`src/rtl/memory_port_arbiter.sv`:
```
// Arbitrates one single-ported, byte-enabled word storage between the instruction-fetch
// port (I) and the load/store port (D); D has priority, a starvation counter protects I.
module memory_port_arbiter #(
  parameter int ADRESS_SIZE  = 32,
  parameter int STARVE_LIMIT = 4
) (
  input  logic                   clk,
  input  logic                   reset_n,
  input  logic                   IReq,
  input  logic [ADRESS_SIZE-1:0] IAdress,
  output logic                   IReady,
  output logic                   IRespValid,
  output logic [31:0]            IRespData,
  input  logic                   DReq,
  input  logic                   DWrite,
  input  logic [3:0]             DByteEn,
  input  logic [ADRESS_SIZE-1:0] DAdress,
  input  logic [31:0]            DWriteData,
  output logic                   DReady,
  output logic                   DRespValid,
  output logic [31:0]            DRespData,
  output logic                   MemEn,
  output logic                   WriteEnable,
  output logic [3:0]             ByteEn,
  output logic [ADRESS_SIZE-1:0] MemoryAdress,
  output logic [31:0]            InputData,
  input  logic [31:0]            MemData
);

  localparam int CW = $clog2(STARVE_LIMIT + 1);
  localparam logic [CW-1:0] LIMIT = CW'(STARVE_LIMIT);

  typedef enum logic [1:0] {IDLE, WR_SETUP, WR_COMMIT} state_t;

  state_t                 state, state_nxt;
  logic [CW-1:0]          starve_cnt;
  logic [ADRESS_SIZE-1:0] wr_addr;
  logic [31:0]            wr_data;
  logic [3:0]             wr_be;
  logic                   is_idle, d_first, grant_i, grant_d;

  // Ready is combinational, so it is also gated by reset_n to keep every output low in reset.
  always_comb begin
    is_idle = (state == IDLE) && reset_n;
    d_first = DReq && (starve_cnt < LIMIT);
    grant_d = is_idle && (d_first || (DReq && !IReq));
    grant_i = is_idle && IReq && !d_first;
  end

  // NOTE: every output of this block is given a default first, so no path leaves one unassigned and no latch is inferred.
  always_comb begin
    state_nxt    = state;
    IReady       = grant_i;
    DReady       = grant_d;
    MemEn        = 1'b0;
    WriteEnable  = 1'b0;
    ByteEn       = 4'b0000;
    MemoryAdress = '0;
    InputData    = 32'h0;
    unique case (state)
      IDLE: begin
        if (grant_d && DWrite) begin
          state_nxt = WR_SETUP;
        end else if (grant_i) begin
          MemEn        = 1'b1;
          MemoryAdress = IAdress;
        end else if (grant_d) begin
          MemEn        = 1'b1;
          MemoryAdress = DAdress;
        end
      end
      WR_SETUP, WR_COMMIT: begin
        MemEn        = 1'b1;
        WriteEnable  = (state == WR_COMMIT);
        ByteEn       = wr_be;
        MemoryAdress = wr_addr;
        InputData    = wr_data;
        state_nxt    = (state == WR_SETUP) ? WR_COMMIT : IDLE;
      end
      default: state_nxt = IDLE;
    endcase
  end

  // NOTE: sequential state uses non-blocking assignments so every register samples pre-edge values.
  always_ff @(posedge clk or negedge reset_n) begin
    if (!reset_n) begin
      state      <= IDLE;
      starve_cnt <= '0;
      wr_addr    <= '0;
      wr_data    <= 32'h0;
      wr_be      <= 4'b0000;
      IRespValid <= 1'b0;
      IRespData  <= 32'h0;
      DRespValid <= 1'b0;
      DRespData  <= 32'h0;
    end else begin
      state <= state_nxt;

      // Counts every cycle I waits, including cycles the storage is busy with a write.
      if (grant_i || !IReq)       starve_cnt <= '0;
      else if (starve_cnt < LIMIT) starve_cnt <= starve_cnt + 1'b1;

      if (grant_d && DWrite) begin
        wr_addr <= DAdress;
        wr_data <= DWriteData;
        wr_be   <= DByteEn;
      end

      IRespValid <= grant_i;
      if (grant_i) IRespData <= MemData;

      DRespValid <= (grant_d && !DWrite) || (state == WR_COMMIT);
      if (grant_d && !DWrite)      DRespData <= MemData;
      else if (state == WR_COMMIT) DRespData <= 32'h0;
    end
  end

endmodule

```
`config.mk`:
```
export PLATFORM = asap7
export DESIGN_NAME = memory_port_arbiter
export DESIGN_NICKNAME = d
export VERILOG_FILES = /design/src/rtl/memory_port_arbiter.sv
export SDC_FILE = /design/constraint.sdc
export NUM_CORES = 1
export LEC_CHECK = 0
export ABC_CLOCK_PERIOD_IN_PS = 310
export BUFFER_PORTS_ARGS = -buffer_cell BUFx2_ASAP7_75t_R
export CAP_MARGIN = 20
export CORE_AREA = 1 1 17.1 13.3
export CORNER = TC
export DETAILED_ROUTE_END_ITERATION = 10
export DIE_AREA = 0 0 18.1 14.3
export PLACE_DENSITY = 0.83
export SLEW_MARGIN = 20
export SYNTH_ARGS = -nofsm -noshare
export SYNTH_HDL_FRONTEND = slang
export SYNTH_SLANG_ARGS = --single-unit
```
`constraint.sdc`:
```
# times in ps, capacitances in fF
create_clock -name clk -period 310 [get_ports clk]
set_input_delay 15.5 -clock clk [delete_from_list [all_inputs] [get_ports clk]]
set_output_delay 15.5 -clock clk [all_outputs]
set_load 2 [all_outputs]
```
==> results of run 1 <==
timing repair:
action / 4_1_cts / 5_1_grt
setup buffers: 10 / 7
hold buffers: 242 / 75
resized for setup: 152 / 35
pin swaps: 18 / 11
cloned: 8 / 0
hold endpoints to repair: 275 / 121
setup endpoints to repair: 71 / 106
critical path: stages, from the launching register on:
cell and delay [ps]:
DFFASRHQNx1 65, AND3x4 36, OA211x2 38, AO21x2 38, BUFx12f 25, OR3x1 31
BUFx3 21
how the worst max path moves through the flow:
stage,slack (ps),start,end
after floorplan,27,state[0]$_DFFE_PN0P_,DRespData[10]$_DFFE_PN0P_
after global placement,30,state[0]$_DFFE_PN0P_,MemoryAdress[25]
after detailed placement,23,state[0]$_DFFE_PN0P_,MemoryAdress[29]
after CTS,-46,state[0]$_DFFE_PN0P_,MemEn
after global routing,-59,state[0]$_DFFE_PN0P_,MemEn
final,-48,state[0]$_DFFE_PN0P_,MemEn
stage by stage:
stage / cell area, um^2 / setup TNS (ps) / power [mW] / setup WS, ps / hold slack (ps)
after floorplan: 106 / 0 / 0.949 / 27.5 / -5.66
after global placement: 127 / 0 / 1.10 / 29.6 / 15.2
after detailed placement: 127 / 0 / 1.11 / 23.0 / 15.1
after CTS: 157 / -1730 / 1.72 / -45.9 / -53.8
after global routing: 166 / -2505 / 1.83 / -58.7 / 0.0986
final: 166 / -1732 / 1.78 / -47.9 / 3.75
cell type report:
class	instances	area, um^2	share of cell area
clock buffer	19	3.65	0.0220
clock inverter	13	1.95	0.0118
inverter	75	3.30	0.0199
multi-input combinational	414	41.2	0.249
sequential	139	52.7	0.318
tap	90	2.62	0.0159
tie	139	6.08	0.0367
timing repair buffer	641	54.0	0.326
metal layers:
layer | global-route usage | up-vias
M1 | - | 3620
M2 | 0.304 | 5319
M3 | 0.279 | 1176
M4 | 0.0556 | 182
M5 | 0.0486 | 0
M6 | 0 | 0
M7 | 0 | -
state kept, by name, indices dropped and copies added, names as in the netlist:
signal      cells
wr_be           4
starve_cnt      3
wr_addr        32
state           2
DRespValid      1
DRespData      32
wr_data        32
IRespData      32
IRespValid      1
cell usage in the layout (no fill, tap or decap), types with 2 or more instances in the layout:
master        count
AND2x2           63
AND3x1            2
AO21x1          131
AO32x1           34
AO32x2           29
AOI22x1           2
BUFx10           20
BUFx12f          12
BUFx2           529
BUFx3            47
BUFx4             3
BUFx4f            3
BUFx6f           44
CKINVDCx5p33      2
DFFASRHQNx1     139
INVx1            74
INVx4             5
INVx6             3
NAND2x1           3
NOR2x1           99
NOR2x2           36
OA211x2           2
OAI21x1           3
OR3x1             2
TIEHIx1         139
XNOR2x2           2
cells by family (layout without fill, tap and decap cells):
family / count (synthesis) / after routing / share of synthesized area
other: 1 / 139 / 0.000439
DFF: 139 / 139 / 0.529
AOI/OAI and AO/OA: 203 / 203 / 0.204
buffers and inverters: 130 / 748 / 0.0776
and+or+nand+nor: 209 / 209 / 0.186
xor gates and xnor gates: 2 / 2 / 0.00322
power groups by stage:
stage	clock, mW	combinational [mW]	sequential, mW
after floorplan	0	0.307	0.642
after global placement	0	0.452	0.648
after detailed placement	0	0.457	0.649
after CTS	0.507	0.562	0.650
after global routing	0.530	0.635	0.662
final	0.512	0.613	0.658
==> results.yml, run 1 <==
yosys:
  synth.most_common_cell: "DFFASRHQNx1"
  synth_top_cell_by_area: "DFFASRHQNx1"
  synth_area_leaders: "DFFASRHQNx1 (53%), NOR2x1 (12%), AO21x1 (12%)"
  syn_inst: 684
  ys_ff_latch: 139
  synth_area_um2: 99.6
  postSynth.asyncResetShare: 1.00
  synth.avg_cell_area_um2: 0.146
  yosysTopAreaCellShare: 0.529
  synthTopCellsByCount: "DFFASRHQNx1 (139), NOR2x1 (135), AO21x1 (132)"
  synth_warnings: 1
  synth.distinct_cells: 24
  ys.flop_type: "DFFASRHQNx1"
  yosysSeqAreaShare: 0.529
cts:
  clock_path_buffers: 2
  cts_sinks: 139
  root_buffer: "BUFx4"
  clock_latency_ps: 83
  h-tree-depth: 4
  numCtsBuffers: 17
  clk_pin_slew_ps: 17
  cts_tree: "built"
sta:
  clock_skew_ps: 4.04
  max_slew.worst_pin.slew_ps: 105
  maxSlewViolCount: 0
  hold_viol: 0
  period_needed_ps: 358
  slew_headroom: 0.673
  worst_slack_ps: -47.9
  fin_crit_sh: 1.15
  max_freq_mhz: 2790
  finalSetupViolations: 70
  rsz0062_at_grt: "true"
route:
  routed_wl_um: 3460
  vias: 10297
  dr_wl_m4_um: 554
  avgViaCountPerCell: 6.73
  ant_nets: 0
  top_layer: "M5"
  m2_length_um: 980
  wl_m3_um: 1750
  wire_per_inst_um: 2.26
  drt_first_iter_violations: 285
  firstDrtPassIters: 4
  route.detailed.drc: 0
cells_and_area:
  fillerInstances: 665
  area_growth_pct: 66.2
  nets: 1564
  antennaDiodeCount: 0
  drive_above_1_share: 0.563
  fin_cells: 1530
  post-route-util: 0.849
min_path:
  hold_path.class: "primary input to flip-flop"
  hold_path_depth: 5
  min_from: "DWriteData[29]"
  min_to: "wr_data[29]$_DFFE_PN0P_"
power_and_ir_drop:
  switchingPower_uw: 615
  ir_drop_mv: 6.39
  powerDensity_nw_per_um2: 10800
  p_comb_frac: 0.344
  seqPwrFrac: 0.369
  sw_frac_of_total: 0.345
  p_int_mw: 1.17
  clockPowerShare: 0.287
  leakagePower_nw: 136
critical_path:
  worstSetupPathType: "flip-flop to output port"
  cp.arrival_ps: 342
  start_kind: "flip-flop"
  r2r_setup_slack_ps: 2
  r2r_end: "wr_data[9]$_DFFE_PN0P_"
  cp_max_fo: 8
  reg2reg_depth: 7
  timing.rr.start: "state[0]$_DFFE_PN0P_"
  end_kind: "output port"
  cp_data_required_time_ps: 295
floorplan:
  start_util: 0.511
  io_pins: 275
  die_w_um: 18.1
  coreArea_um2: 195
  die_h_um: 14.3
  die_area_um2: 259
  rows: 45
grt:
  grt_use_total: 0.140
  grt_pass1_vias: 9098
  grt-ovfl-total: 0
  grt_pass1_wl_um: 4680
  grt_max_degree: 139
place:
  dp_hpwl_um: 1750
  gp_congestion: 0.573
  numPlacedInstances: 1156
  portBuffers: 274
outcome:
  violations: "negative setup slack"
  outcome: "finished, violations left"
flow_run:
  maxCapViolCount: 0
Note: power is estimated with default switching activity, not from simulation.
==> run 2: changes to the inputs <==
MAX_ROUTING_LAYER = M5   (was not set)
PLACE_DENSITY = 0.82   (was 0.83)
==> run 2 against run 1 <==
The run still ends with negative setup slack unresolved. Clock power decreased by 0.8%. Routed wire length fell by 4.5%. Via count fell by 1.2%. Final area down 1.7%. Die area unchanged. Final cell count decreased by 0.92%. Critical path type unchanged.
==> results.yml, run 2 (synthesis results as in run 1) <==
outcome:
  outcome: "finished, violations left"
  violations: "negative setup slack"
floorplan:
  die_area_um2: 259
  die_w_um: 18.1
  rows: 45
  die_h_um: 14.3
  io_pins: 275
  coreArea_um2: 195
  start_util: 0.511
cts:
  clock_latency_ps: 83
  root_buffer: "BUFx4"
  cts_tree: "built"
  clock_path_buffers: 2
  h-tree-depth: 4
  cts_sinks: 139
  clk_pin_slew_ps: 18
  numCtsBuffers: 17
route:
  routed_wl_um: 3310
  dr_wl_m4_um: 480
  wire_per_inst_um: 2.18
  vias: 10175
  wl_m3_um: 1670
  ant_nets: 0
  firstDrtPassIters: 4
  route.detailed.drc: 0
  avgViaCountPerCell: 6.71
  top_layer: "M5"
  m2_length_um: 997
  drt_first_iter_violations: 313
cells_and_area:
  drive_above_1_share: 0.554
  post-route-util: 0.835
  fin_cells: 1516
  final_common_cell: "BUFx2"
  final_cell_mix: "BUFx2 (523), DFFASRHQNx1 (139), TIEHIx1 (139)"
  antennaDiodeCount: 0
  area_growth_pct: 63.5
  nets: 1550
sta:
  fin_crit_sh: 1.14
  maxSlewViolCount: 0
  period_needed_ps: 352
  slew_headroom: 0.190
  rsz0062_at_grt: "true"
  hold_viol: 0
  max_slew.worst_pin.slew_ps: 259
  finalSetupViolations: 101
  clock_skew_ps: 4.28
  worst_slack_ps: -41.9
  max_freq_mhz: 2840
critical_path:
  setup.worst_path.start: "state[1]$_DFFE_PN0P_"
  cp_max_fo: 16
  start_kind: "flip-flop"
  cp.arrival_ps: 336
  end_kind: "output port"
  worstSetupPathType: "flip-flop to output port"
  timing.rr.start: "state[1]$_DFFE_PN0P_"
  cp_data_required_time_ps: 295
min_path:
  hold_path.class: "primary input to flip-flop"
  min_from: "MemData[7]"
power_and_ir_drop:
  finalPower_mw: 1.81
  powerDensity_nw_per_um2: 11100
  ir_drop_mv: 7.67
  leakagePower_nw: 132
grt:
  grt_max_degree: 134
  grt_use_total: 0.177
  grt_pass1_vias: 8944
  grt-ovfl-total: 0
  grt_pass1_wl_um: 4560
place:
  gp_congestion: 0.616
  dp_hpwl_um: 1730
  numPlacedInstances: 1152
  portBuffers: 274
flow_run:
  maxCapViolCount: 0
run 2: worst max-delay path, stage by stage, from the launching register on:
cell and delay [ps]:
DFFASRHQNx1 64, AND3x4 36, OA211x2 40, AO21x2 34, BUFx6f 27, AO21x1 27, BUFx3 21
run 2: timing repair:
action / CTS / global route
resized for setup: 83 / 81
endpoints found under the hold margin: 274 / 54
setup buffers: 7 / 3
gates cloned: 3 / 4
hold buffers: 241 / 76
endpoints found under the setup margin: 71 / 70
pin swaps: 18 / 6
run 2: area by class of cell:
type	count	area, um^2
Fill cell	738	32.1
Multi-Input combinational cell	414	40.9
Clock inverter	13	1.76
Clock buffer	19	3.62
Tie cell	139	6.08
Timing Repair Buffer	627	51.8
Inverter	75	3.30
Tap cell	90	2.62
Sequential cell	139	52.7
run 2: worst paths after layout:
check / endpoint / slack (ps) / cells after the start
min in group asynchronous: DRespValid$_DFF_PN0_ / 6 / 5
max in group asynchronous: wr_data[1]$_DFFE_PN0P_ / 194 / 5
min reg2reg: IRespData[2]$_DFFE_PN0P_ / 70 / 2
max: MemoryAdress[29] / -42 / 6
max reg2reg: wr_data[13]$_DFFE_PN0P_ / -28 / 7
min: IRespData[7]$_DFFE_PN0P_ / 3 / 5
run 2: layer usage:
metal  track usage  vias up
M7               -        -
M6               -        0
M5          0.0434        0
M4          0.0489      184
M3           0.269     1098
M2           0.308     5302
M1               -     3591
run 2: power by group:
| part | leakage [nW] | internal (mW) | total (mW) | switching (mW) |
|---|---|---|---|---|
| clock | 7.01 | 0.264 | 0.508 | 0.244 |
| combinational | 102 | 0.353 | 0.643 | 0.289 |
| sequential | 23.3 | 0.572 | 0.655 | 0.0830 |
| total | 132 | 1.19 | 1.81 | 0.616 |
run 2: per-stage QoR:
stage / cell area (um^2) / TNS, ps / hold WS (ps) / worst slack, ps
after global routing: 163 / -3080 / -1.23 / -51.2
after floorplan: 106 / 0 / -5.66 / 27.5
after detailed placement: 127 / 0 / 18.3 / 24.9
after CTS: 153 / -1364 / -41.5 / -38.1
after global placement: 127 / 0 / 18.2 / 28.0
final: 163 / -1936 / 3.25 / -41.9
==> run 3: changes to the inputs <==
ABC_AREA = 1   (was not set)
CORE_AREA = 1 1 18.3 14.2   (was 1 1 17.1 13.3)
DIE_AREA = 0 0 19.3 15.2   (was 0 0 18.1 14.3)
==> run 3 against run 2 <==
Combinational power up 10%. Hold slack worse by 0.37 ps. Final cell count up 18%. The flow still finishes with violations (negative setup slack). Clock power grew 4.9%. Core utilization is 2.0 points higher. Largest cell class is now buffers. Routed wire length increased by 25%. Largest power group is now combinational logic. Global-route usage rose by 1.1 points. Non-clock buffer count is 57 higher. First-iteration DRC count down 29%. Count of clock-buffer cells in the layout down 1. Flip-flop and latch count unchanged.
==> results.yml, run 3 <==
floorplan:
  die_h_um: 15.2
  io_pins: 275
  die_w_um: 19.3
  die_area_um2: 293
  start_util: 0.532
  rows: 48
  coreArea_um2: 223
cts:
  clk_pin_slew_ps: 19
  h-tree-depth: 4
  clock_latency_ps: 84
  cts_tree: "built"
  cts_sinks: 139
  numCtsBuffers: 17
  clock_path_buffers: 2
  root_buffer: "BUFx4"
cells_and_area:
  drive_above_1_share: 0.468
  nets: 1813
  final_cell_mix: "BUFx2 (558), INVx1 (204), DFFASRHQNx1 (139), TIEHIx1 (139), NOR2x1 (100)"
  area_growth_pct: 60.8
  antennaDiodeCount: 0
  final_common_cell: "BUFx2"
place:
  dp_hpwl_um: 2020
  post-place-ws_ps: 18.9
  gp_congestion: 0.599
  portBuffers: 274
yosys:
  yosysSeqAreaShare: 0.444
  postSynth.asyncResetShare: 1.00
  synth.avg_cell_area_um2: 0.133
  synth.most_common_cell: "INVx1"
  synth_warnings: 1
  syn_inst: 891
  synth_top_cell_by_area: "DFFASRHQNx1"
  synth_area_leaders: "DFFASRHQNx1 (44%), OAI21x1 (9.7%), NOR2x1 (7.7%)"
  synth.distinct_cells: 20
  ys_ff_latch: 139
  ys.flop_type: "DFFASRHQNx1"
  synth_area_um2: 119
  yosysTopAreaCellShare: 0.444
  synthTopCellsByCount: "INVx1 (208), DFFASRHQNx1 (139), NOR2x1 (105)"
critical_path:
  worstSetupPathType: "flip-flop to output port"
  cp_data_required_time_ps: 295
  cp.arrival_ps: 354
  cp_max_fo: 31
  reg2reg_depth: 11
  r2r_end: "wr_data[10]$_DFFE_PN0P_"
  start_kind: "flip-flop"
  r2r_setup_slack_ps: -2
  timing.rr.start: "state[1]$_DFFE_PN0P_"
  end_kind: "output port"
power_and_ir_drop:
  leakagePower_nw: 157
  powerDensity_nw_per_um2: 9910
  ir_drop_mv: 4.28
outcome:
  violations: "negative setup slack"
  outcome: "finished, violations left"
route:
  drt_first_iter_violations: 223
  avgViaCountPerCell: 6.50
  firstDrtPassIters: 4
  routed_wl_um: 4140
  route.detailed.drc: 0
  vias: 11597
  ant_nets: 0
  wire_per_inst_um: 2.32
grt:
  grt_use_total: 0.188
  grt_pass1_wl_um: 5310
  grt_max_degree: 65
  grt_pass1_vias: 10347
  grt-ovfl-total: 0
sta:
  clock_skew_ps: 5.09
  fin_crit_sh: 1.19
  holdWs_ps: 2.88
  finalSetupViolations: 76
  max_slew.worst_pin.slew_ps: 226
  worst_slack_ps: -59.4
  slew_headroom: 0.293
  maxSlewViolCount: 0
  rsz0062_at_grt: "true"
  max_freq_mhz: 2710
  period_needed_ps: 369
  hold_viol: 0
min_path:
  hold_path.class: "primary input to flip-flop"
  min_to: "wr_data[20]$_DFFE_PN0P_"
  min_from: "DWriteData[20]"
  hold_path_depth: 6
flow_run:
  maxCapViolCount: 0
run 3: final cells by class:
| cell class | instances | area (um^2) |
|---|---|---|
| clock buffers | 18 | 3.54 |
| clock inverters | 14 | 2.43 |
| fillers | 748 | 32.2 |
| inverters | 209 | 9.23 |
| multi-input cells | 486 | 55.7 |
| flip-flops and latches | 139 | 52.7 |
| well taps | 96 | 2.80 |
| tie cells | 139 | 6.08 |
| repair buffers | 684 | 58.6 |
run 3: critical path, stage by stage, from the launching register on:
cell,delay (ps)
DFFASRHQNx1,72
BUFx3,30
NAND2x2,14
NOR2x2,19
BUFx16f,28
AOI21x1,27
NOR2x1,18
OAI21x1,15
BUFx3,21
run 3: worst max-delay path by stage:
| stage | startpoint | endpoint | slack, ps | cells after the start |
|---|---|---|---|---|
| global route | state[1]$_DFFE_PN0P_ | MemoryAdress[2] | -62 | 9 |
| floorplan | state[1]$_DFFE_PN0P_ | wr_data[24]$_DFFE_PN0P_ | 36 | 7 |
| finish | state[1]$_DFFE_PN0P_ | MemoryAdress[6] | -59 | 8 |
| CTS | state[1]$_DFFE_PN0P_ | MemoryAdress[2] | -40 | 7 |
| global placement | state[0]$_DFFE_PN0P_ | wr_addr[18]$_DFFE_PN0P_ | 24 | 7 |
| detailed placement | state[0]$_DFFE_PN0P_ | wr_data[20]$_DFFE_PN0P_ | 19 | 7 |
run 3: kinds of logic after synthesis:
logic type      Yosys count  synth area share
compound gates          203             0.191
simple gates            283             0.251
buf+inv                 265             0.114
flops                   139             0.444
other cells               1          0.000368
run 3: repair_timing:
item | in CTS | in global routing
endpoints found under the hold margin | 155 | 54
setup buffers | 19 | 11
endpoints found under the setup margin | 71 | 130
hold buffers | 286 | 54
pin swaps | 16 | 26
resized for setup | 96 | 137
cloned | 9 | 10
run 3: layer usage:
metal  vias to the layer above  wire length [um]  GRT usage
M7                           -                 0          -
M6                           0                 0          -
M5                           0               212     0.0430
M4                         201               557     0.0517
M3                        1114              2170      0.298
M2                        6162              1210      0.313
M1                        4120                 -          -
run 3: power breakdown:
part           switching, mW  internal [mW]  total, mW
Clock                  0.266          0.267      0.533
Sequential            0.0756          0.577      0.653
Combinational          0.373          0.334      0.707
Total                  0.715           1.18       1.89
run 3: per-stage QoR:
step | setup TNS [ps] | utilization | total power, mW | instances | area (um^2)
after floorplan | 0 | - | 0.998 | 1029 | 125
after global placement | 0 | 0.656 | 1.16 | 1368 | 146
after detailed placement | 0 | 0.656 | 1.17 | 1368 | 146
after CTS | -2195 | 0.803 | 1.80 | 1713 | 179
after global routing | -3534 | 0.856 | 1.94 | 1785 | 191
final | -2755 | 0.856 | 1.89 | 1785 | 191
